[src/rtl/posit_defines.sv]
// posit_defines: quire beat layout, quire result width and arbiter FSM encoding.
package posit_defines;

    localparam int QUIRE_SIZE = 19;

    localparam logic [0:0] IDLE   = 1'b0;
    localparam logic [0:0] LOCKED = 1'b1;

    typedef struct packed {
        logic [3:0]        fraction;
        logic signed [3:0] scale;
        logic              sign;
        logic              zero;
        logic              NaR;
        logic              sow;
        logic              eow;
    } quire_beat_t;

endpackage

[src/rtl/quire_window_arbiter_tag_fifo.sv]
// tag_fifo: owner-tag FIFO with full/empty flags; pointers wrap at DEPTH.
module tag_fifo #(
    parameter int DEPTH = 4,
    parameter int W     = 2
) (
    input  logic         clk,
    input  logic         rst_n,
    input  logic         push,
    input  logic         pop,
    input  logic [W-1:0] din,
    output logic [W-1:0] dout,
    output logic         full,
    output logic         empty
);
    localparam int AW = DEPTH > 1 ? $clog2(DEPTH) : 1;
    localparam int CW = $clog2(DEPTH + 1);

    logic [W-1:0]  mem [DEPTH];
    logic [AW-1:0] wptr, rptr;
    logic [CW-1:0] count;
    logic          push_ok, pop_ok;

    assign full    = count == CW'(DEPTH);
    assign empty   = count == '0;
    assign push_ok = push & ~full;
    assign pop_ok  = pop & ~empty;
    assign dout    = mem[rptr];

    always_ff @(posedge clk)
        if (push_ok) mem[wptr] <= din;

    always_ff @(posedge clk or negedge rst_n) begin
        if (!rst_n) begin
            wptr  <= '0;
            rptr  <= '0;
            count <= '0;
        end else begin
            if (push_ok) wptr <= (wptr == AW'(DEPTH - 1)) ? '0 : wptr + AW'(1);
            if (pop_ok) rptr <= (rptr == AW'(DEPTH - 1)) ? '0 : rptr + AW'(1);
            count <= count + CW'(push_ok) - CW'(pop_ok);
        end
    end
endmodule

[src/rtl/quire_window_arbiter.sv]
// quire_window_arbiter: round-robin window-atomic sharing of one quire, with owner tags routing results back.
module quire_window_arbiter
    import posit_defines::*;
#(
    parameter int NB_REQ    = 4,
    parameter int ID_W      = 2,
    parameter int TAG_DEPTH = 4
) (
    input  logic                  clk,
    input  logic                  rst_n,
    input  logic [NB_REQ-1:0]     req_rts_i,
    output logic [NB_REQ-1:0]     req_rtr_o,
    input  logic [NB_REQ-1:0]     req_sow_i,
    input  logic [NB_REQ-1:0]     req_eow_i,
    input  logic [NB_REQ-1:0]     req_sign_i,
    input  logic [NB_REQ-1:0]     req_zero_i,
    input  logic [NB_REQ-1:0]     req_NaR_i,
    input  logic [NB_REQ*4-1:0]   req_fraction_i,
    input  logic [NB_REQ*4-1:0]   req_scale_i,
    output logic                  q_rts_o,
    input  logic                  q_rtr_i,
    output logic                  q_sow_o,
    output logic                  q_eow_o,
    output logic                  q_sign_o,
    output logic                  q_zero_o,
    output logic                  q_NaR_o,
    output logic [3:0]            q_fraction_o,
    output logic signed [3:0]     q_scale_o,
    input  logic                  res_rts_i,
    output logic                  res_rtr_o,
    input  logic                  res_eow_i,
    input  logic                  res_NaR_i,
    input  logic                  res_zero_i,
    input  logic [QUIRE_SIZE-1:0] res_data_i,
    output logic                  out_rts_o,
    input  logic                  out_rtr_i,
    output logic [QUIRE_SIZE-1:0] out_data_o,
    output logic [ID_W-1:0]       out_id_o,
    output logic                  out_NaR_o,
    output logic                  out_zero_o,
    output logic                  err_o
);
    logic [0:0]        state;
    logic [ID_W-1:0]   owner, rr_ptr, win, idx;
    logic [NB_REQ-1:0] elig;
    logic              first, grant, q_hs, tag_full, tag_empty, pop, res_orphan;
    quire_beat_t       beat;

    assign elig = req_rts_i & req_sow_i;

    // Scan downward so the candidate closest to rr_ptr is the last one written.
    always_comb begin
        win = rr_ptr;
        idx = rr_ptr;
        for (int i = NB_REQ - 1; i >= 0; i--) begin
            idx = rr_ptr + ID_W'(i);
            if (elig[idx]) win = idx;
        end
    end

    assign grant = (state == IDLE) & (|elig) & ~tag_full;

    assign beat = '{
        fraction: req_fraction_i[int'(owner)*4 +: 4],
        scale:    req_scale_i[int'(owner)*4 +: 4],
        sign:     req_sign_i[owner],
        zero:     req_zero_i[owner],
        NaR:      req_NaR_i[owner],
        sow:      req_sow_i[owner],
        eow:      req_eow_i[owner]
    };

    assign q_rts_o      = (state == LOCKED) & req_rts_i[owner];
    assign req_rtr_o    = (state == LOCKED) ? (NB_REQ'(q_rtr_i) << owner) : '0;
    assign q_fraction_o = beat.fraction;
    assign q_scale_o    = beat.scale;
    assign q_sign_o     = beat.sign;
    assign q_zero_o     = beat.zero;
    assign q_NaR_o      = beat.NaR;
    assign q_sow_o      = beat.sow;
    assign q_eow_o      = beat.eow;
    assign q_hs         = q_rts_o & q_rtr_i;

    // Non-final result beats are swallowed; orphan eow beats are swallowed and flagged.
    assign res_orphan = res_rts_i & res_eow_i & tag_empty;
    assign out_rts_o  = res_rts_i & res_eow_i & ~tag_empty;
    assign res_rtr_o  = ~res_eow_i | tag_empty | out_rtr_i;
    assign pop        = out_rts_o & out_rtr_i;
    assign out_data_o = res_data_i;
    assign out_NaR_o  = res_NaR_i;
    assign out_zero_o = res_zero_i;

    tag_fifo #(.DEPTH(TAG_DEPTH), .W(ID_W)) u_tag_fifo (
        .clk   (clk),
        .rst_n (rst_n),
        .push  (grant),
        .pop   (pop),
        .din   (win),
        .dout  (out_id_o),
        .full  (tag_full),
        .empty (tag_empty)
    );

    always_ff @(posedge clk or negedge rst_n) begin
        if (!rst_n) begin
            state  <= IDLE;
            owner  <= '0;
            rr_ptr <= '0;
            first  <= 1'b0;
            err_o  <= 1'b0;
        end else begin
            if (grant) begin
                state <= LOCKED;
                owner <= win;
                first <= 1'b1;
            end else if (q_hs) begin
                first <= 1'b0;
                if (q_eow_o) begin
                    state  <= IDLE;
                    rr_ptr <= owner + ID_W'(1);
                end
            end
            if ((q_hs & q_sow_o & ~first) | res_orphan) err_o <= 1'b1;
        end
    end
endmodule

[config.mk]
export PLATFORM = asap7
export DESIGN_NAME = quire_window_arbiter
export DESIGN_NICKNAME = d
export VERILOG_FILES = /design/src/rtl/posit_defines.sv /design/src/rtl/quire_window_arbiter_tag_fifo.sv /design/src/rtl/quire_window_arbiter.sv
export SDC_FILE = /design/constraint.sdc
export NUM_CORES = 1
export LEC_CHECK = 0
export BUFFER_PORTS_ARGS = -buffer_cell BUFx2_ASAP7_75t_R
export CAP_MARGIN = 5
export CORE_ASPECT_RATIO = 1.25
export CORE_UTILIZATION = 48
export CORNER = TC
export CTS_BUF_LIST = BUFx2_ASAP7_75t_R BUFx4_ASAP7_75t_R BUFx8_ASAP7_75t_R
export CTS_CLUSTER_DIAMETER = 8
export DETAILED_ROUTE_END_ITERATION = 12
export GPL_ROUTABILITY_DRIVEN = 0
export PLACE_DENSITY_LB_ADDON = 0.08
export SLEW_MARGIN = 5
export SYNTH_ARGS = -nofsm -noshare
export SYNTH_HDL_FRONTEND = slang
export SYNTH_HIERARCHICAL = 1
export SYNTH_MINIMUM_KEEP_SIZE = 0
export SYNTH_SLANG_ARGS = --single-unit
[constraint.sdc]
# times in ps, capacitances in fF
create_clock -name clk -period 395 [get_ports clk]
set_input_delay 39.5 -clock clk [delete_from_list [all_inputs] [get_ports clk]]
set_output_delay 39.5 -clock clk [all_outputs]
set_load 10 [all_outputs]
[asap7_excerpts/config.mk]
# From asap7/config.mk (excerpt)
# A value set with ?= is a default, which the design's own settings replace.
export DONT_USE_CELLS          = *x1p*_ASAP7* *xp*_ASAP7*
export DONT_USE_CELLS          += SDF* ICG*
export MIN_ROUTING_LAYER       ?= M2
export MIN_CLK_ROUTING_LAYER   ?= M4
export MAX_ROUTING_LAYER       ?= M7
[asap7_excerpts/tech.lef]
# From asap7/lef/asap7_tech_1x_201209.lef (excerpt)
LAYER M2
  TYPE ROUTING ;
  DIRECTION HORIZONTAL ;
  WIDTH 0.018 ;
  PITCH 0.045 0.036 ;
END M2
LAYER M3
  TYPE ROUTING ;
  DIRECTION VERTICAL ;
  PITCH 0.036 ;
  WIDTH 0.018 ;
END M3
LAYER M4
  TYPE ROUTING ;
  DIRECTION HORIZONTAL ;
  PITCH 0.048 ;
  WIDTH 0.024 ;
END M4
LAYER M5
  TYPE ROUTING ;
  DIRECTION VERTICAL ;
  PITCH 0.048 ;
  WIDTH 0.024 ;
END M5
LAYER M6
  TYPE ROUTING ;
  DIRECTION HORIZONTAL ;
  PITCH 0.064 ;
  WIDTH 0.032 ;
END M6
LAYER M7
  TYPE ROUTING ;
  DIRECTION VERTICAL ;
  PITCH 0.064 ;
  WIDTH 0.032 ;
  TYPE ROUTING ;
  DIRECTION VERTICAL ;
END M7
# From asap7/lef/asap7sc7p5t_28_R_1x_220121a.lef (excerpt)
SITE asap7sc7p5t
  CLASS CORE ;
  SIZE 0.054 BY 0.270 ;
END asap7sc7p5t
[asap7_excerpts/setRC.tcl]
# From asap7/setRC.tcl (excerpt)
# Resistance in kohm and capacitance in fF, per um of wire. Final timing uses extracted values instead.
set_layer_rc -layer M2 -resistance 4.62311E-02 -capacitance 1.84542E-01
set_layer_rc -layer M3 -resistance 3.63251E-02 -capacitance 1.53955E-01
set_layer_rc -layer M4 -resistance 2.03083E-02 -capacitance 1.89434E-01
set_layer_rc -layer M5 -resistance 1.93005E-02 -capacitance 1.71593E-01
set_layer_rc -layer M6 -resistance 1.18619E-02 -capacitance 1.76146E-01
set_layer_rc -layer M7 -resistance 1.25311E-02 -capacitance 1.47030E-01
set_wire_rc -signal -resistance 3.23151E-02 -capacitance 1.73323E-01
set_wire_rc -clock -resistance 5.13971E-02 -capacitance 1.44549E-01
[asap7_excerpts/cells.lib]
/* An excerpt, not the whole library; the values are those that the flow read. Cells: for some kinds
   of gate, the type with the most instances after synthesis of run 1. It also covers part of the
   worst setup path after layout of run 1. Delay tables are given for some arcs of that path, cut to
   the rows and columns near its slews and loads. Where several tables fit an arc's edges, the
   slowest sets its delay; tables that set no delay on this path are left out. All files have the
   units and conditions of the first. Other cells, attributes and tables are omitted. */
/* asap7/lib/NLDM/asap7sc7p5t_AO_RVT_TT_nldm_211120.lib.gz */
library (asap7sc7p5t_AO_RVT_TT_nldm_211120) {
  delay_model : table_lookup;
  capacitive_load_unit (1,ff);
  leakage_power_unit : "1pW";
  time_unit : "1ps";
  voltage_unit : "1V";
  nom_temperature : 25;
  nom_voltage : 0.7;
  operating_conditions (PVT_0P7V_25C) {
    process : 1;
    temperature : 25;
    voltage : 0.7;
  }
  cell (AO21x1_ASAP7_75t_R) {
    area : 0.08748;
    leakage_power () {
      value : 121.333;
    }
    pin (Y) {
      direction : output;
      function : "(A1 * A2) + (B)";
      max_capacitance : 46.08;
    }
    pin (A1) {
      direction : input;
      capacitance : 0.556025;
      rise_capacitance : 0.556025;
      fall_capacitance : 0.547479;
    }
    pin (A2) {
      direction : input;
      capacitance : 0.57002;
      rise_capacitance : 0.57002;
      fall_capacitance : 0.56961;
    }
    pin (B) {
      direction : input;
      capacitance : 0.570737;
      rise_capacitance : 0.56451;
      fall_capacitance : 0.570737;
    }
  }
}
/* asap7/lib/NLDM/asap7sc7p5t_INVBUF_RVT_TT_nldm_220122.lib.gz */
library (asap7sc7p5t_INVBUF_RVT_TT_nldm_211120) {
  lu_table_template (delay_template_7x7_x1) {
    variable_1 : input_net_transition;
    variable_2 : total_output_net_capacitance;
  }
  cell (BUFx2_ASAP7_75t_R) {
    area : 0.0729;
    leakage_power () {
      value : 136.426;
    }
    pin (Y) {
      direction : output;
      function : "A";
      max_capacitance : 92.16;
    }
    pin (A) {
      direction : input;
      capacitance : 0.534279;
      rise_capacitance : 0.534279;
      fall_capacitance : 0.53423;
    }
  }
  cell (INVx1_ASAP7_75t_R) {
    area : 0.04374;
    pin (Y) {
      direction : output;
      function : "!A";
      max_capacitance : 46.08;
      timing () {
        related_pin : "A";
        timing_sense : negative_unate;
        timing_type : combinational;
        cell_rise (delay_template_7x7_x1) {
          index_1 ("5, 10, 20");
          index_2 ("0.72, 1.44");
          values ( \
            "6.90715, 9.84125", \
            "8.69936, 11.6159", \
            "11.5932, 15.2686" \
          );
        }
      }
    }
    pin (A) {
      direction : input;
      capacitance : 0.619928;
      rise_capacitance : 0.619928;
      fall_capacitance : 0.619647;
    }
  }
}
/* asap7/lib/NLDM/asap7sc7p5t_SEQ_RVT_TT_nldm_220123.lib */
library (asap7sc7p5t_SEQ_RVT_TT_nldm_220123) {
  lu_table_template (delay_template_7x7) {
    variable_1 : input_net_transition;
    variable_2 : total_output_net_capacitance;
  }
  cell (DFFASRHQNx1_ASAP7_75t_R) {
    area : 0.37908;
    pin (QN) {
      direction : output;
      function : "IQN";
      max_capacitance : 46.08;
      timing () {
        related_pin : "CLK";
        timing_sense : non_unate;
        timing_type : rising_edge;
        cell_fall (delay_template_7x7) {
          index_1 ("20, 40");
          index_2 ("5.76, 11.52, 23.04");
          values ( \
            "85.7377, 107.359, 146.133", \
            "91.4094, 113.046, 151.79" \
          );
        }
      }
    }
    pin (CLK) {
      direction : input;
      capacitance : 0.462899;
      rise_capacitance : 0.462899;
      fall_capacitance : 0.461096;
    }
    pin (D) {
      direction : input;
      capacitance : 0.561679;
      rise_capacitance : 0.561679;
      fall_capacitance : 0.558755;
    }
    pin (RESETN) {
      direction : input;
      capacitance : 0.73979;
      rise_capacitance : 0.73979;
      fall_capacitance : 0.737324;
    }
    pin (SETN) {
      direction : input;
      capacitance : 1.07945;
      rise_capacitance : 1.07724;
      fall_capacitance : 1.07945;
    }
    ff (IQN,IQNN) {
      clear : "!SETN";
      clocked_on : "CLK";
      next_state : "!D";
      preset : "!RESETN";
    }
  }
}
/* asap7/lib/NLDM/asap7sc7p5t_SIMPLE_RVT_TT_nldm_211120.lib.gz */
library (asap7sc7p5t_SIMPLE_RVT_TT_nldm_211120) {
  lu_table_template (delay_template_7x7_x1) {
    variable_1 : input_net_transition;
    variable_2 : total_output_net_capacitance;
  }
  cell (AND2x2_ASAP7_75t_R) {
    area : 0.08748;
    leakage_power () {
      value : 149.786;
    }
    pin (Y) {
      direction : output;
      function : "(A * B)";
      max_capacitance : 92.16;
    }
    pin (A) {
      direction : input;
      capacitance : 0.483326;
      rise_capacitance : 0.483326;
      fall_capacitance : 0.470103;
    }
    pin (B) {
      direction : input;
      capacitance : 0.526322;
      rise_capacitance : 0.526025;
      fall_capacitance : 0.526322;
    }
  }
  cell (AND3x4_ASAP7_75t_R) {
    area : 0.20412;
    pin (Y) {
      direction : output;
      function : "(A * B * C)";
      max_capacitance : 184.32;
      timing () {
        related_pin : "B";
        timing_sense : positive_unate;
        timing_type : combinational;
        cell_fall (delay_template_7x7_x1) {
          index_1 ("40, 80");
          index_2 ("2.88, 5.76, 11.52");
          values ( \
            "38.1604, 41.6169, 47.2942", \
            "50.0056, 53.6619, 59.6326" \
          );
        }
      }
    }
    pin (A) {
      direction : input;
      capacitance : 0.994911;
      rise_capacitance : 0.993495;
      fall_capacitance : 0.994911;
    }
    pin (B) {
      direction : input;
      capacitance : 0.952843;
      rise_capacitance : 0.952843;
      fall_capacitance : 0.916372;
    }
    pin (C) {
      direction : input;
      capacitance : 0.984791;
      rise_capacitance : 0.984791;
      fall_capacitance : 0.947261;
    }
  }
  cell (FAx1_ASAP7_75t_R) {
    area : 0.20412;
    pin (CON) {
      direction : output;
      function : "(!A * !B) + (!A * !CI) + (!B * !CI)";
      max_capacitance : 46.08;
      timing () {
        related_pin : "B";
        timing_sense : negative_unate;
        timing_type : combinational;
        when : "(!A * CI)";
        cell_rise (delay_template_7x7_x1) {
          index_1 ("10, 20, 40");
          index_2 ("0.72, 1.44, 2.88");
          values ( \
            "22.0323, 27.8644, 39.2851", \
            "25.1712, 31.0582, 42.4856", \
            "31.3969, 37.3889, 48.8179" \
          );
        }
      }
    }
    pin (SN) {
      direction : output;
      function : "(A * B * !CI) + (A * !B * CI) + (!A * B * CI) + (!A * !B * !CI)";
      max_capacitance : 46.08;
    }
    pin (A) {
      direction : input;
      capacitance : 1.82696;
      rise_capacitance : 1.82329;
      fall_capacitance : 1.82696;
    }
    pin (B) {
      direction : input;
      capacitance : 1.99671;
      rise_capacitance : 1.99586;
      fall_capacitance : 1.99671;
    }
    pin (CI) {
      direction : input;
      capacitance : 1.49446;
      rise_capacitance : 1.4923;
      fall_capacitance : 1.49446;
    }
  }
  cell (OR2x2_ASAP7_75t_R) {
    area : 0.08748;
    pin (Y) {
      direction : output;
      function : "(A) + (B)";
      max_capacitance : 92.16;
      timing () {
        related_pin : "B";
        timing_sense : positive_unate;
        timing_type : combinational;
        cell_fall (delay_template_7x7_x1) {
          index_1 ("5, 10, 20");
          index_2 ("1.44, 2.88, 5.76");
          values ( \
            "22.7402, 26.1801, 31.8515", \
            "24.0987, 27.5225, 33.2169", \
            "27.3217, 30.7461, 36.4453" \
          );
        }
      }
    }
    pin (A) {
      direction : input;
      capacitance : 0.506717;
      rise_capacitance : 0.495458;
      fall_capacitance : 0.506717;
    }
    pin (B) {
      direction : input;
      capacitance : 0.520764;
      rise_capacitance : 0.520764;
      fall_capacitance : 0.519559;
    }
  }
  cell (XNOR2x2_ASAP7_75t_R) {
    area : 0.16038;
    pin (Y) {
      direction : output;
      function : "(A * B) + (!A * !B)";
      max_capacitance : 92.16;
      timing () {
        related_pin : "B";
        timing_sense : negative_unate;
        timing_type : combinational;
        when : "!A";
        cell_rise (delay_template_7x7_x1) {
          index_1 ("10, 20, 40");
          index_2 ("1.44, 2.88, 5.76");
          values ( \
            "29.7374, 33.0178, 39.0257", \
            "32.7222, 36.0274, 42.0367", \
            "37.669, 40.9712, 46.978" \
          );
        }
      }
    }
    pin (A) {
      direction : input;
      capacitance : 0.972655;
      rise_capacitance : 0.968393;
      fall_capacitance : 0.972655;
    }
    pin (B) {
      direction : input;
      capacitance : 0.940348;
      rise_capacitance : 0.940348;
      fall_capacitance : 0.83577;
    }
  }
}
Yosys cells after proc, flatten, opt, wreduce, memory -nomap -nowiden --
Memory sizes are Yosys's and may differ from the RTL's. Cells that the tools add are included.
Storage, ports and cells: register bits 14, RAM bits 8, input bits 83, memories kept 1
Memory list:
- u_tag_fifo.mem | words 4, bits a word 2, rd ports 1, clocked after memory_dff 0, wr ports 1, RTL line quire_window_arbiter_tag_fifo.sv:18 | logic [W-1:0] mem [DEPTH];
Operators by class: add/subtract/negate cells 8, $lt $le $gt $ge 5, eq/ne operators 3, shift operators 3, multiplexer cells 34, bitwise logic cells 22, reductions and logical operators 6
Operator list (number):
- 16-bit by 5-bit variable part select with 4-bit output | 2
- 1-bit binary-select mux with 2-bit select | 10
- 1-bit 2-to-1 mux | 17
- 2-bit by 3-bit < comparator with 1-bit output, second input constant | 5
- 1-bit bitwise AND | 12
- 2-bit 2-to-1 mux | 6
- 2-bit by 1-bit adder with 2-bit output, second input constant | 4
- 1-bit inverter | 6
- 2-bit adder, second input constant | 2
- 4-bit bitwise AND | 1
- 2-bit equality test, second input constant | 2
- 4-bit 2-to-1 mux | 1
- 2-bit nonzero test | 2
- 4-bit OR reduction | 1
- 1-bit by 2-bit left shift with 4-bit output | 1
- 3-bit by 1-bit adder with 3-bit output | 1
- 3-bit equality test, second input constant | 1
- 3-bit logical NOT | 1
- 1-bit bitwise OR | 3
- 3-bit AND reduction | 1
- 3-bit by 1-bit subtractor with 3-bit output | 1
- 2-bit AND reduction | 1

Depth between registers and ports, before layout --
Gate-level depths: netlist of run 1.
depth in word-level cells 7, depth in mapped cells 11, gate-level depth less buffers 10

Modules after synthesis --
Netlist of run 1, hierarchy kept.
Modules (own cells, without submodules):
- quire_window_arbiter | instances 1, cells each 191, area each 18.735 µm², sequential area each 2.654 µm²
- tag_fifo | instances 1, cells each 89, area each 12.116 µm², sequential area each 4.986 µm²

Least setup slack after synthesis of run 1 --
OpenSTA, ideal clock, no wires.
kind reg-to-reg, start point register u_tag_fifo.count[1], end point register u_tag_fifo.count[2], library setup time 18.8 ps, arrival 404.2 ps, path slack -28.0 ps, cell stages (with the launch flop) 11, buffers on the path 0, clock period less this slack 423.0 ps, cell sequence DFFASRHQNx1 > AND3x4 > INVx1 > AND3x1 > AND2x2 > INVx1 > OR2x6 > OR2x2 > FAx1 > XNOR2x2 > XNOR2x2
On the way: longest elaborated chain between the ends 6, elaborated cells on any way between the ends 11, classes of those cells 2 x add/sub; 1 x eq/ne; 7 x bitwise; 1 x reduce/logical
Ends and longest elaborated chain:
- start, declared | RTL line quire_window_arbiter_tag_fifo.sv:20 | logic [CW-1:0] count;
- start signal, assigned | RTL line quire_window_arbiter_tag_fifo.sv:40 | count <= count + CW'(push_ok) - CW'(pop_ok);
- 3-bit logical NOT | RTL line quire_window_arbiter_tag_fifo.sv:24 | assign empty = count == '0;
- net tag_empty | RTL line quire_window_arbiter.sv:46 | logic first, grant, q_hs, tag_full, tag_empty, pop, res_orphan;
- 1-bit inverter | RTL line quire_window_arbiter.sv:86 | assign out_rts_o = res_rts_i & res_eow_i & ~tag_empty;
- 1-bit bitwise AND | RTL line quire_window_arbiter.sv:86
- net out_rts_o | RTL line quire_window_arbiter.sv:35 | output logic out_rts_o,
- 1-bit bitwise AND | RTL line quire_window_arbiter.sv:88 | assign pop = out_rts_o & out_rtr_i;
- net pop | RTL line quire_window_arbiter.sv:46
- 1-bit bitwise AND | RTL line quire_window_arbiter_tag_fifo.sv:26 | assign pop_ok = pop & ~empty;
- 3-bit by 1-bit subtractor with 3-bit output | RTL line quire_window_arbiter_tag_fifo.sv:40
The timed path passes the listed nets, and every way through them passes these cells. A chain may end at the register's enable or synchronous reset.

Worst setup path in the final report of run 1 --
start point register u_tag_fifo.count[0], end point register u_tag_fifo.count[2]
On the way: longest elaborated chain between the ends 6, elaborated cells on any way between the ends 11, classes of those cells 2 x add/sub; 1 x eq/ne; 7 x bitwise; 1 x reduce/logical
Ends and longest elaborated chain (RTL line):
- 3-bit logical NOT | quire_window_arbiter_tag_fifo.sv:24
- net tag_empty | quire_window_arbiter.sv:46
- 1-bit inverter | quire_window_arbiter.sv:86
- 1-bit bitwise AND | quire_window_arbiter.sv:86
- 1-bit bitwise AND | quire_window_arbiter.sv:88
- net pop | quire_window_arbiter.sv:46
- 1-bit bitwise AND | quire_window_arbiter_tag_fifo.sv:26
- 3-bit by 1-bit subtractor with 3-bit output | quire_window_arbiter_tag_fifo.sv:40
The timed path passes the listed nets, and every way through them passes these cells.

The excerpt's cells in the synthesized netlist of run 1 --
Instances and area:
- AO21x1 | number 36, area of all instances 3.149 µm²
- AND2x2 | number 35, area of all instances 3.062 µm²
- BUFx2 | number 30, area of all instances 2.187 µm²
- INVx1 | number 30, area of all instances 1.312 µm²
- DFFASRHQNx1 | number 14, area of all instances 5.307 µm²
- OR2x2 | number 12, area of all instances 1.050 µm²
- XNOR2x2 | number 7, area of all instances 1.123 µm²
- AND3x4 | number 1, area of all instances 0.204 µm²
- FAx1 | number 1, area of all instances 0.204 µm²
- other types (28) | number 114, area of all instances 13.253 µm²
- total | number 280, area of all instances 30.851 µm²

Slew, load and delay along the final worst setup path of run 1 --
Loads are pin plus wire capacitance. Wire resistance can move a delay away from a plain table lookup.
Start of the path: kind reg-to-reg, launch clock arrival 46.8 ps
Arc by arc:
- DFFASRHQNx1 | arc CLK -> QN, transitions rise -> fall, wire delay to the input 0.0 ps, input transition 35.7 ps, load capacitance 6.81 fF, arc delay 93.9 ps, output arrival 140.7 ps
- AND3x4 | arc B -> Y, transitions fall -> fall, wire delay to the input 0.2 ps, input transition 65.2 ps, load capacitance 3.23 fF, arc delay 45.9 ps, output arrival 186.9 ps
- INVx1 | arc A -> Y, transitions fall -> rise, wire delay to the input 0.4 ps, input transition 13.8 ps, load capacitance 1.03 fF, arc delay 11.2 ps, output arrival 198.4 ps
- AND3x4 | arc B -> Y, transitions rise -> rise, wire delay to the input 0.1 ps, input transition 13.2 ps, load capacitance 1.35 fF, arc delay 27.1 ps, output arrival 225.6 ps
- AND2x2 | arc B -> Y, transitions rise -> rise, wire delay to the input 0.1 ps, input transition 10.8 ps, load capacitance 2.91 fF, arc delay 24.9 ps, output arrival 250.5 ps
- INVx1 | arc A -> Y, transitions rise -> fall, wire delay to the input 0.2 ps, input transition 18.2 ps, load capacitance 1.13 fF, arc delay 11.4 ps, output arrival 262.1 ps
- OR2x6 | arc A -> Y, transitions fall -> fall, wire delay to the input 0.1 ps, input transition 12.3 ps, load capacitance 2.60 fF, arc delay 27.1 ps, output arrival 289.3 ps
- OR2x2 | arc B -> Y, transitions fall -> fall, wire delay to the input 0.2 ps, input transition 10.9 ps, load capacitance 2.07 fF, arc delay 25.8 ps, output arrival 315.3 ps
- FAx1 | arc B -> CON, transitions fall -> rise, wire delay to the input 0.1 ps, input transition 13.6 ps, load capacitance 1.03 fF, arc delay 25.7 ps, output arrival 341.1 ps
- XNOR2x2 | arc A -> Y, transitions rise -> fall, wire delay to the input 0.1 ps, input transition 41.5 ps, load capacitance 0.93 fF, arc delay 42.1 ps, output arrival 383.3 ps
- XNOR2x2 | arc B -> Y, transitions fall -> rise, wire delay to the input 0.1 ps, input transition 10.2 ps, load capacitance 0.63 fF, arc delay 27.9 ps, output arrival 411.3 ps
End of the path: arrival 411.4 ps, data required time 430.6 ps, path slack 19.2 ps

==> metrics.txt, run 1 <==
# TYPE chip_impl_metric gauge
chip_impl_info{name="outcome",value="completed"} 1
chip_impl_info{name="worstSetupEndpointType",value="register"} 1
chip_impl_metric{name="netlist_area",unit="um^2"} 30.9
chip_impl_metric{name="fillerInstances",unit=""} 395
chip_impl_info{name="grt_setup_unrepaired",value="false"} 1
chip_impl_metric{name="drt_first_pass_iters",unit=""} 3
chip_impl_metric{name="placeableCoreArea",unit="um^2"} 61.6
chip_impl_metric{name="synth_area_per_cell",unit="um^2"} 0.110
chip_impl_metric{name="finish.net_count",unit=""} 435
chip_impl_metric{name="internal_power",unit="uW"} 357
chip_impl_metric{name="num_rows",unit=""} 32
chip_impl_metric{name="flop_pwr_share",unit="%"} 22.1
chip_impl_metric{name="vdd_ir_drop_max",unit="uV"} 3160
chip_impl_info{name="cts_root_buf",value="BUFx2_ASAP7_75t_R"} 1
chip_impl_metric{name="synth.ff_latch_count",unit=""} 22
chip_impl_info{name="path_cells",value="AND3x4 -> INVx1 -> AND3x4 -> AND2x2 -> INVx1 -> OR2x6 -> OR2x2 -> FAx1 -> XNOR2x2 -> XNOR2x2"} 1
chip_impl_metric{name="numClockSinks",unit=""} 22
chip_impl_metric{name="syn_inst",unit=""} 280
chip_impl_metric{name="sequential_cell_area_fraction_in_the_yosys_report",unit="%"} 24.8
chip_impl_metric{name="post-dp-hpwl",unit="um"} 537
chip_impl_metric{name="switching_power",unit="uW"} 371
chip_impl_metric{name="achievable-frequency",unit="MHz"} 2660
chip_impl_metric{name="num_antenna_cells",unit=""} 0
chip_impl_metric{name="grt_pass1_vias",unit=""} 2388
chip_impl_metric{name="clkLatencyLatePin",unit="ps"} 47
chip_impl_info{name="path_category_of_the_worst_min_delay_check",value="input pin to async pin"} 1
chip_impl_metric{name="syn2layout_area_growth",unit="%"} 21.6
chip_impl_metric{name="critical_path_required",unit="ps"} 431
chip_impl_metric{name="ys.warnings.count",unit=""} 33
chip_impl_metric{name="p_leak",unit="nW"} 29.0
chip_impl_metric{name="grt_start_max_net_pins",unit=""} 38
chip_impl_metric{name="cts_htree_levels",unit=""} 1
chip_impl_metric{name="die_area",unit="um^2"} 101
chip_impl_metric{name="grt_pass1_wl",unit="mm"} 1.10
chip_impl_metric{name="design.portCount",unit=""} 127
chip_impl_metric{name="routedWlPerCell",unit="um"} 1.59
chip_impl_info{name="critical-path-slowest-cell",value="DFFASRHQNx1_ASAP7_75t_R"} 1
chip_impl_metric{name="die_height",unit="um"} 11.0
chip_impl_metric{name="cts.path.max_buffers",unit=""} 2
chip_impl_info{name="critical-path-top-delay-family",value="simple AND/OR/NAND/NOR gates"} 1
chip_impl_metric{name="drive_gt1_share",unit="%"} 52.6
chip_impl_metric{name="clk_pin_slew_worst_paths",unit="ps"} 36
chip_impl_metric{name="power_per_cell_area",unit="mW/mm^2"} 19400
chip_impl_metric{name="power",unit="uW"} 729
chip_impl_metric{name="drc",unit=""} 0
chip_impl_metric{name="cts_buffers",unit=""} 3
chip_impl_metric{name="final_antenna_net_count",unit=""} 0
chip_impl_metric{name="hold_violations",unit=""} 0
chip_impl_metric{name="finClkSkew",unit="ps"} 3.89
chip_impl_metric{name="maxSlewViolCount",unit=""} 0
chip_impl_metric{name="route.vias.total",unit=""} 2549
chip_impl_metric{name="worst-path-buf-inv",unit=""} 2
chip_impl_metric{name="grt.overflow.total",unit=""} 0
chip_impl_metric{name="period_minus_slack",unit="ps"} 376
chip_impl_metric{name="cp_max_fo",unit=""} 7
chip_impl_info{name="criticalPathCategory",value="register to register"} 1
chip_impl_info{name="critPathLaunchType",value="register"} 1
chip_impl_metric{name="io_buffer_count",unit=""} 84
chip_impl_metric{name="clock_power_share",unit="%"} 4.0
chip_impl_metric{name="total_negative_setup_slacks",unit="ps"} 0
chip_impl_metric{name="utilization",unit="%"} 60.9
chip_impl_metric{name="switching_share",unit="%"} 50.9
chip_impl_info{name="clock_tree_from_tritoncts",value="done"} 1
chip_impl_metric{name="min_period_over_period",unit="%"} 95.1
chip_impl_metric{name="die-width",unit="um"} 9.17
chip_impl_metric{name="synth.distinct_cells",unit=""} 37
chip_impl_metric{name="detail_route.wirelength",unit="um"} 660
chip_impl_metric{name="max_slew.worst_pin.slew",unit="ps"} 150
chip_impl_metric{name="maxSlewHeadroom",unit="%"} 53.2
chip_impl_metric{name="finalSetupViolCount",unit=""} 0
chip_impl_metric{name="comb_power_share",unit="%"} 73.9
chip_impl_metric{name="drt_first_iter_violations",unit=""} 33
chip_impl_metric{name="groute.usage.overall",unit="%"} 8.19
chip_impl_metric{name="critPathArrivalTime",unit="ps"} 411
chip_impl_metric{name="cp_slowest_stage_delay",unit="ps"} 94
chip_impl_metric{name="initial_utilization",unit="%"} 50.1
chip_impl_metric{name="avgViaCountPerCell",unit=""} 6.16
chip_impl_metric{name="maxCapViolCount",unit=""} 0
## repair_timing
item                      in CTS  in global routing
hold endpoints to repair      14                  0
setup buffers                  0                  0
gates resized for setup        0                  0
hold buffers                   1                  0
## layer usage
metal	GRT usage, %	wire length [um]	up-vias	share of wire (%)
M1	-	-	1025	-
M2	18.4	265	1306	40
M3	16.6	308	136	47
M4	1.32	45	70	6.8
M5	3.13	39	12	5.9
M6	0.382	1	0	0.15
M7	0	0	-	0
## layout make-up
| cell class | count | area, um^2 | area share [%] |
|---|---|---|---|
| timing repair buffer | 89 | 6.55 | 17.5 |
| tie | 14 | 0.612 | 1.63 |
| tap | 64 | 1.87 | 4.97 |
| multi-input combinational | 190 | 19.1 | 51.0 |
| clock buffer | 4 | 0.292 | 0.777 |
| sequential | 22 | 7.64 | 20.4 |
| inverter | 31 | 1.41 | 3.77 |
## metrics by stage
| step | hold WS [ps] | cells | area, um^2 | setup slack, ps |
|---|---|---|---|---|
| after floorplan | 18.3 | 292 | 31.5 | 7.38 |
| after global placement | 47.3 | 409 | 37.1 | 27.4 |
| after detailed placement | 47.3 | 409 | 37.1 | 23.1 |
| after CTS | 3.82 | 414 | 37.5 | 19.0 |
| after global routing | 1.61 | 414 | 37.5 | 6.97 |
| final | 4.74 | 414 | 37.5 | 19.2 |
## registers in the layout (all words and copies together), names as in the netlist
register / flops
u_tag_fifo/rptr: 2
rr_ptr: 2
owner: 2
state: 1
err_o: 1
u_tag_fifo/wptr: 2
u_tag_fifo/count: 3
first: 1
u_tag_fifo/mem: 8
## layout by cell type (no fill, tap or decap), types with 6 or more instances in the layout
cell	instances
OR2x2_ASAP7_75t_R	12
TIEHIx1_ASAP7_75t_R	14
OA21x2_ASAP7_75t_R	16
NAND2x1_ASAP7_75t_R	16
XNOR2x2_ASAP7_75t_R	7
AND3x1_ASAP7_75t_R	7
DFFASRHQNx1_ASAP7_75t_R	14
BUFx2_ASAP7_75t_R	89
AND4x1_ASAP7_75t_R	6
NOR2x1_ASAP7_75t_R	13
AO21x1_ASAP7_75t_R	36
AND2x2_ASAP7_75t_R	35
INVx1_ASAP7_75t_R	30
DFFHQNx1_ASAP7_75t_R	8
OA211x2_ASAP7_75t_R	10
## cells by family after synthesis
kind of cell,count (synthesis),synth area share (%)
buffers and inverters,66,13.3
other,2,0.284
XOR/XNOR,9,4.77
adder cells (fa/ha/maj),1,0.662
AO/OA/AOI/OAI,70,22.8
flip-flops,22,24.8
AND/OR/NAND/NOR,110,33.5
## synth_stat cells (all sizes together)
library cell,instances,share of area [%]
AND2,35,9.9
AND3,9,2.9
AND4,8,2.7
AO21,37,11
AO22,1,0.43
AOI21,2,0.76
AOI22,2,0.95
AOI221,1,0.66
BUF,35,8.7
DFFASRHQN,14,17
DFFHQN,8,7.6
FA,1,0.66
INV,31,4.6
NAND2,17,5.0
NAND3,1,0.52
NOR2,14,4.2
OA21,16,5.3
OA211,10,3.8
OAI21,1,0.38
OR2,13,4.0
OR3,6,1.7
OR4,5,1.7
OR5,2,0.76
TIEHI,2,0.28
XNOR2,9,4.8
## worst paths after layout
| kind | slack (ps) | start | cells after the start | to |
|---|---|---|---|---|
| setup / recovery | 19 | u_tag_fifo/count[0] | 10 | u_tag_fifo/count[2] |
| hold / removal | 5 | rst_n | 2 | u_tag_fifo/count[0] |
| setup reg to reg | 19 | u_tag_fifo/count[0] | 10 | u_tag_fifo/count[2] |
| hold reg to reg | 54 | u_tag_fifo/mem[1][0] | 1 | u_tag_fifo/mem[1][0] |
| max in group asynchronous | 369 | rst_n | 2 | owner[0] |
| min in group clk | 20 | q_rtr_i | 3 | first |
## power by group through the flow
| stage | combinational [mW] | clock, mW | sequential, mW |
|---|---|---|---|
| after floorplan | 0.501 | 0 | 0.151 |
| after global placement | 0.539 | 0 | 0.163 |
| after detailed placement | 0.540 | 0 | 0.164 |
| after CTS | 0.542 | 0.0299 | 0.161 |
| after global routing | 0.560 | 0.0321 | 0.164 |
| final | 0.538 | 0.0293 | 0.161 |
(Power assumes the default switching activity.)
==> run 2: changes to the inputs <==
GPL_ROUTABILITY_DRIVEN = default   (was 0)
MAX_ROUTING_LAYER = M5   (was default)
RECOVER_POWER = 100   (was default)
==> metrics.txt, run 2 (synthesized netlist as in run 1, its figures left out) <==
# TYPE chip_impl_metric gauge
chip_impl_metric{name="hold_violations",unit=""} 0
chip_impl_metric{name="area_used_by_multi_input_combinational_logic",unit="um^2"} 18.9
chip_impl_metric{name="total_negative_setup_slacks",unit="ps"} 0
chip_impl_info{name="reg2reg_to",value="u_tag_fifo/count[2]"} 1
chip_impl_metric{name="vdd_ir_drop_max",unit="uV"} 3350
chip_impl_info{name="largest_registers_ranked_by_flip_flop_count",value="u_tag_fifo/mem (8), u_tag_fifo/count (3)"} 1
chip_impl_metric{name="grt_pass1_wl",unit="mm"} 1.09
chip_impl_metric{name="resized_after_cts",unit=""} 0
chip_impl_metric{name="groute.usage.overall",unit="%"} 10.6
chip_impl_metric{name="cts_hold_repair.buffers",unit=""} 1
chip_impl_metric{name="max_slew.worst_pin.slew",unit="ps"} 147
chip_impl_metric{name="finish.net_count",unit=""} 435
chip_impl_metric{name="drc",unit=""} 0
chip_impl_metric{name="power_per_cell_area",unit="mW/mm^2"} 19400
chip_impl_info{name="final_common_cell",value="BUFx2_ASAP7_75t_R"} 1
chip_impl_metric{name="regToRegSetupSlack",unit="ps"} 24
chip_impl_metric{name="achievable-frequency",unit="MHz"} 2690
chip_impl_metric{name="finClkSkew",unit="ps"} 3.51
chip_impl_metric{name="clkLatencyLatePin",unit="ps"} 47
chip_impl_metric{name="syn2layout_area_growth",unit="%"} 20.7
chip_impl_metric{name="routedWlPerCell",unit="um"} 1.58
chip_impl_metric{name="routed-wl-m4",unit="um"} 45
chip_impl_metric{name="grt_start_max_net_pins",unit=""} 38
chip_impl_metric{name="p_leak",unit="nW"} 28.6
chip_impl_metric{name="cts_htree_levels",unit=""} 1
chip_impl_metric{name="maxSlewViolCount",unit=""} 0
chip_impl_metric{name="max_reg_flops",unit=""} 8
chip_impl_metric{name="post-dp-hpwl",unit="um"} 533
chip_impl_metric{name="clk_pin_slew_worst_paths",unit="ps"} 35
chip_impl_metric{name="final-instance-count-excl-fill",unit=""} 414
chip_impl_info{name="most-common-layout-cells",value="BUFx2_ASAP7_75t_R (91), AO21x1_ASAP7_75t_R (36), AND2x2_ASAP7_75t_R (35), INVx1_ASAP7_75t_R (30)"} 1
chip_impl_metric{name="avgViaCountPerCell",unit=""} 6.01
chip_impl_metric{name="io_buffer_count",unit=""} 84
chip_impl_metric{name="power",unit="uW"} 722
chip_impl_info{name="worstSetupEndpointType",value="register"} 1
chip_impl_metric{name="timing.final.ws_setup",unit="ps"} 23.9
chip_impl_metric{name="post_cts_setup_driven_buffer_insertion_count",unit=""} 0
chip_impl_metric{name="num_rows",unit=""} 32
chip_impl_metric{name="routed-wl-m3",unit="um"} 304
chip_impl_info{name="outcome",value="completed"} 1
chip_impl_metric{name="numClockSinks",unit=""} 22
chip_impl_metric{name="final_antenna_net_count",unit=""} 0
chip_impl_metric{name="cts.path.max_buffers",unit=""} 2
chip_impl_metric{name="placed_cells",unit=""} 409
chip_impl_metric{name="globalplace.congestion",unit=""} 0.547
chip_impl_metric{name="drt_first_iter_violations",unit=""} 30
chip_impl_metric{name="ff_latch_area",unit="um^2"} 7.64
chip_impl_metric{name="min_period_over_period",unit="%"} 93.9
chip_impl_metric{name="fillerInstances",unit=""} 378
chip_impl_info{name="critPathLaunchType",value="register"} 1
chip_impl_metric{name="place_worst_setup_slack",unit="ps"} 24.2
chip_impl_metric{name="worstRegToRegCells",unit=""} 10
chip_impl_metric{name="die-width",unit="um"} 9.17
chip_impl_metric{name="maxCapViolCount",unit=""} 0
chip_impl_metric{name="cp_max_fo",unit=""} 7
chip_impl_metric{name="critical_path_required",unit="ps"} 431
chip_impl_metric{name="utilization",unit="%"} 60.5
chip_impl_info{name="largest-register",value="u_tag_fifo/mem"} 1
chip_impl_metric{name="die_height",unit="um"} 11.0
chip_impl_metric{name="drt_first_pass_iters",unit=""} 3
chip_impl_info{name="grt_setup_unrepaired",value="false"} 1
chip_impl_metric{name="die_area",unit="um^2"} 101
chip_impl_metric{name="grt_pass1_vias",unit=""} 2368
chip_impl_info{name="path_category_of_the_worst_min_delay_check",value="input pin to async pin"} 1
chip_impl_metric{name="cts_buffers",unit=""} 3
chip_impl_metric{name="critPathArrivalTime",unit="ps"} 407
chip_impl_info{name="clock_tree_from_tritoncts",value="done"} 1
chip_impl_info{name="regToRegStartpoint",value="u_tag_fifo/count[0]"} 1
chip_impl_metric{name="maxSlewHeadroom",unit="%"} 53.9
chip_impl_metric{name="placeableCoreArea",unit="um^2"} 61.6
chip_impl_metric{name="initial_utilization",unit="%"} 50.1
chip_impl_metric{name="detail_route.wirelength",unit="um"} 654
chip_impl_metric{name="route.vias.total",unit=""} 2488
chip_impl_metric{name="period_minus_slack",unit="ps"} 371
chip_impl_metric{name="drive_gt1_share",unit="%"} 52.0
chip_impl_metric{name="num_antenna_cells",unit=""} 0
chip_impl_metric{name="grt.overflow.total",unit=""} 0
chip_impl_info{name="criticalPathCategory",value="register to register"} 1
chip_impl_metric{name="design.portCount",unit=""} 127
chip_impl_metric{name="finalSetupViolCount",unit=""} 0
chip_impl_metric{name="m2Wirelength",unit="um"} 259
chip_impl_info{name="cts_root_buf",value="BUFx2_ASAP7_75t_R"} 1
run 2: layout make-up:
class	instances	share of cell area, %
flip-flops and latches	22	20.5
multi-input cells	190	50.8
inverters	31	3.80
repair buffers	89	17.5
tie cells	14	1.64
well taps	64	5.01
clock buffers	4	0.783
run 2: worst max path at each step:
stage	startpoint	endpoint	slack, ps	cells past startpoint
6_report	u_tag_fifo/count[0]	u_tag_fifo/count[2]	24	10
3_3_place_gp	u_tag_fifo/count[0]	u_tag_fifo/count[2]	28	10
2_1_floorplan	u_tag_fifo/count[1]	u_tag_fifo/count[2]	7	10
5_1_grt	u_tag_fifo/count[0]	u_tag_fifo/count[2]	15	10
4_1_cts	u_tag_fifo/count[0]	u_tag_fifo/count[2]	20	10
3_5_place_dp	u_tag_fifo/count[0]	u_tag_fifo/count[2]	24	10
run 2: per-stage QoR:
stage | instance area [um^2] | hold WS [ps]
after floorplan | 31.5 | 18.3
after global placement | 37.1 | 47.3
after detailed placement | 37.1 | 47.4
after CTS | 37.5 | 3.22
after global routing | 37.3 | 2.57
final | 37.3 | 4.63
run 2: layer usage:
metal,vias to the layer above,track usage [%],part of all wire [%]
M1,1025,-,-
M2,1256,17.4,40
M3,123,16.5,46
M4,84,1.72,6.9
M5,0,3.80,6.9
M6,0,-,0
M7,-,-,0
run 2: power breakdown:
group | switching [mW] | internal (mW)
combinational | 0.310 | 0.223
clock | 0.0189 | 0.0104
sequential | 0.0388 | 0.121
run 2: critical path: stages, from the launching register on:
cell	delay (ps)
DFFASRHQNx1_ASAP7_75t_R	91
AND3x1_ASAP7_75t_R	36
INVx1_ASAP7_75t_R	14
AND3x4_ASAP7_75t_R	27
AND2x2_ASAP7_75t_R	25
INVx1_ASAP7_75t_R	9
OR2x4_ASAP7_75t_R	33
OR2x2_ASAP7_75t_R	27
FAx1_ASAP7_75t_R	26
XNOR2x2_ASAP7_75t_R	42
XNOR2x2_ASAP7_75t_R	28
==> run 3: changes to the inputs <==
PLACE_DENSITY = 0.8   (was default)
PLACE_DENSITY_LB_ADDON = default   (was 0.08)
REMOVE_ABC_BUFFERS = 1   (was default)
==> metrics.txt, run 3 (synthesized netlist as in run 1, its figures left out) <==
# TYPE chip_impl_metric gauge
chip_impl_info{name="outcome",value="completed"} 1
chip_impl_metric{name="m2Wirelength",unit="um"} 244
chip_impl_info{name="largest_registers_ranked_by_flip_flop_count",value="u_tag_fifo/mem (8), u_tag_fifo/count (3)"} 1
chip_impl_metric{name="die_height",unit="um"} 11.0
chip_impl_metric{name="power_per_cell_area",unit="mW/mm^2"} 19600
chip_impl_metric{name="min_period_over_period",unit="%"} 94.5
chip_impl_info{name="clock_tree_from_tritoncts",value="done"} 1
chip_impl_metric{name="initial_utilization",unit="%"} 50.1
chip_impl_metric{name="finalSetupViolCount",unit=""} 0
chip_impl_metric{name="grt_pass1_vias",unit=""} 2439
chip_impl_metric{name="cp_max_fo",unit=""} 37
chip_impl_metric{name="max_slew.worst_pin.slew",unit="ps"} 151
chip_impl_metric{name="post-dp-hpwl",unit="um"} 594
chip_impl_metric{name="cts_hold_repair.buffers",unit=""} 1
chip_impl_metric{name="drive_gt1_share",unit="%"} 51.6
chip_impl_info{name="most-common-layout-cells",value="BUFx2_ASAP7_75t_R (90), AO21x1_ASAP7_75t_R (36), AND2x2_ASAP7_75t_R (35), INVx1_ASAP7_75t_R (30)"} 1
chip_impl_metric{name="routed-wl-m3",unit="um"} 298
chip_impl_metric{name="num_antenna_cells",unit=""} 0
chip_impl_metric{name="placeableCoreArea",unit="um^2"} 61.6
chip_impl_metric{name="maxSlewViolCount",unit=""} 0
chip_impl_metric{name="drc",unit=""} 0
chip_impl_metric{name="numClockSinks",unit=""} 22
chip_impl_metric{name="design.portCount",unit=""} 127
chip_impl_metric{name="final-instance-count-excl-fill",unit=""} 415
chip_impl_metric{name="io_buffer_count",unit=""} 84
chip_impl_metric{name="fillerInstances",unit=""} 369
chip_impl_metric{name="finish.net_count",unit=""} 436
chip_impl_metric{name="resized_after_cts",unit=""} 0
chip_impl_metric{name="grt_pass1_wl",unit="mm"} 1.11
chip_impl_metric{name="routedWlPerCell",unit="um"} 1.73
chip_impl_metric{name="cts.path.max_buffers",unit=""} 2
chip_impl_metric{name="critical_path_required",unit="ps"} 356
chip_impl_metric{name="fin_worst_hold_slack",unit="ps"} 3.55
chip_impl_metric{name="avgViaCountPerCell",unit=""} 6.20
chip_impl_metric{name="clkLatencyLatePin",unit="ps"} 49
chip_impl_metric{name="num_rows",unit=""} 32
chip_impl_metric{name="achievable-frequency",unit="MHz"} 2680
chip_impl_metric{name="placed_cells",unit=""} 410
chip_impl_metric{name="maxSlewHeadroom",unit="%"} 52.8
chip_impl_metric{name="detail_route.wirelength",unit="um"} 718
chip_impl_metric{name="clk_pin_slew_worst_paths",unit="ps"} 38
chip_impl_info{name="criticalPathCategory",value="register to output pin"} 1
chip_impl_info{name="path_category_of_the_worst_min_delay_check",value="input pin to async pin"} 1
chip_impl_metric{name="route.vias.total",unit=""} 2574
chip_impl_metric{name="cts_buffers",unit=""} 3
chip_impl_metric{name="die_area",unit="um^2"} 101
chip_impl_metric{name="finClkSkew",unit="ps"} 4.05
chip_impl_metric{name="cts_htree_levels",unit=""} 1
chip_impl_metric{name="total_negative_setup_slacks",unit="ps"} 0
chip_impl_metric{name="grt.overflow.total",unit=""} 0
chip_impl_metric{name="globalplace.congestion",unit=""} 0.583
chip_impl_metric{name="grt_start_max_net_pins",unit=""} 38
chip_impl_metric{name="maxCapViolCount",unit=""} 0
chip_impl_metric{name="groute.usage.overall",unit="%"} 11.2
chip_impl_info{name="grt_setup_unrepaired",value="false"} 1
chip_impl_metric{name="vdd_ir_drop_max",unit="uV"} 3620
chip_impl_metric{name="hold_violations",unit=""} 0
chip_impl_metric{name="area_used_by_multi_input_combinational_logic",unit="um^2"} 18.8
chip_impl_metric{name="die-width",unit="um"} 9.17
chip_impl_metric{name="max_reg_flops",unit=""} 8
chip_impl_metric{name="ff_latch_area",unit="um^2"} 7.64
chip_impl_metric{name="syn2layout_area_growth",unit="%"} 20.9
chip_impl_metric{name="final_antenna_net_count",unit=""} 0
chip_impl_metric{name="routed-wl-m4",unit="um"} 127
chip_impl_metric{name="drt_first_iter_violations",unit=""} 48
chip_impl_info{name="cts_root_buf",value="BUFx2_ASAP7_75t_R"} 1
chip_impl_metric{name="post_cts_setup_driven_buffer_insertion_count",unit=""} 0
chip_impl_metric{name="period_minus_slack",unit="ps"} 373
chip_impl_info{name="worstSetupEndpointType",value="output pin"} 1
chip_impl_metric{name="p_leak",unit="nW"} 28.7
chip_impl_metric{name="drt_first_pass_iters",unit=""} 2
chip_impl_metric{name="critPathArrivalTime",unit="ps"} 334
chip_impl_info{name="maxUsedRoutingLayer",value="M5"} 1
chip_impl_info{name="final_common_cell",value="BUFx2_ASAP7_75t_R"} 1
chip_impl_info{name="critPathLaunchType",value="register"} 1
chip_impl_info{name="largest-register",value="u_tag_fifo/mem"} 1
run 3: cell type report:
| type | instances | share of cell area [%] |
|---|---|---|
| Clock buffer | 4 | 1.06 |
| Inverter | 31 | 3.79 |
| Multi-Input combinational cell | 190 | 50.3 |
| Sequential cell | 22 | 20.5 |
| Tap cell | 64 | 5.00 |
| Tie cell | 14 | 1.64 |
| Timing Repair Buffer | 90 | 17.7 |
run 3: per-stage QoR:
stage	total power, mW	setup slack (ps)	instance area, um^2	utilization [%]
3_3_place_gp	0.702	34.4	37.1	60.3
5_1_grt	0.756	11.0	37.3	60.6
3_5_place_dp	0.705	30.2	37.1	60.3
2_1_floorplan	0.611	-28.3	28.7	-
4_1_cts	0.740	25.6	37.6	61.0
6_report	0.733	21.6	37.3	60.6
run 3: final timing paths:
check | startpoint | to | slack (ps) | depth (start not counted)
worst max register to register | u_tag_fifo/count[1] | u_tag_fifo/count[2] | 26 | 10
worst max-delay path | owner[1] | q_fraction_o[3] | 22 | 6
worst min-delay path | rst_n | u_tag_fifo/rptr[1] | 4 | 2
min in group clk | q_rtr_i | first | 18 | 3
worst min register to register | u_tag_fifo/mem[1][0] | u_tag_fifo/mem[1][0] | 54 | 1
max in group asynchronous | rst_n | u_tag_fifo/wptr[1] | 370 | 2
run 3: power by group:
group	leakage, nW	switching, mW	internal, mW	total, mW
combinational	23.9	0.312	0.224	0.536
clock	0.443	0.0204	0.0163	0.0367
sequential	4.40	0.0396	0.121	0.160
total	28.7	0.372	0.361	0.733
run 3: routing by layer:
layer	vias to the layer above	GRT usage (%)
M1	1029	-
M2	1292	16.3
M3	172	15.1
M4	81	7.64
M5	0	3.72
M6	0	-
M7	-	-
run 3: critical path, stage by stage (launching register included):
cell and delay [ps]:
DFFASRHQNx1_ASAP7_75t_R 69, BUFx2_ASAP7_75t_R 62, AND2x2_ASAP7_75t_R 45, AO21x1_ASAP7_75t_R 22
OR2x2_ASAP7_75t_R 23, OA21x2_ASAP7_75t_R 17, BUFx2_ASAP7_75t_R 35
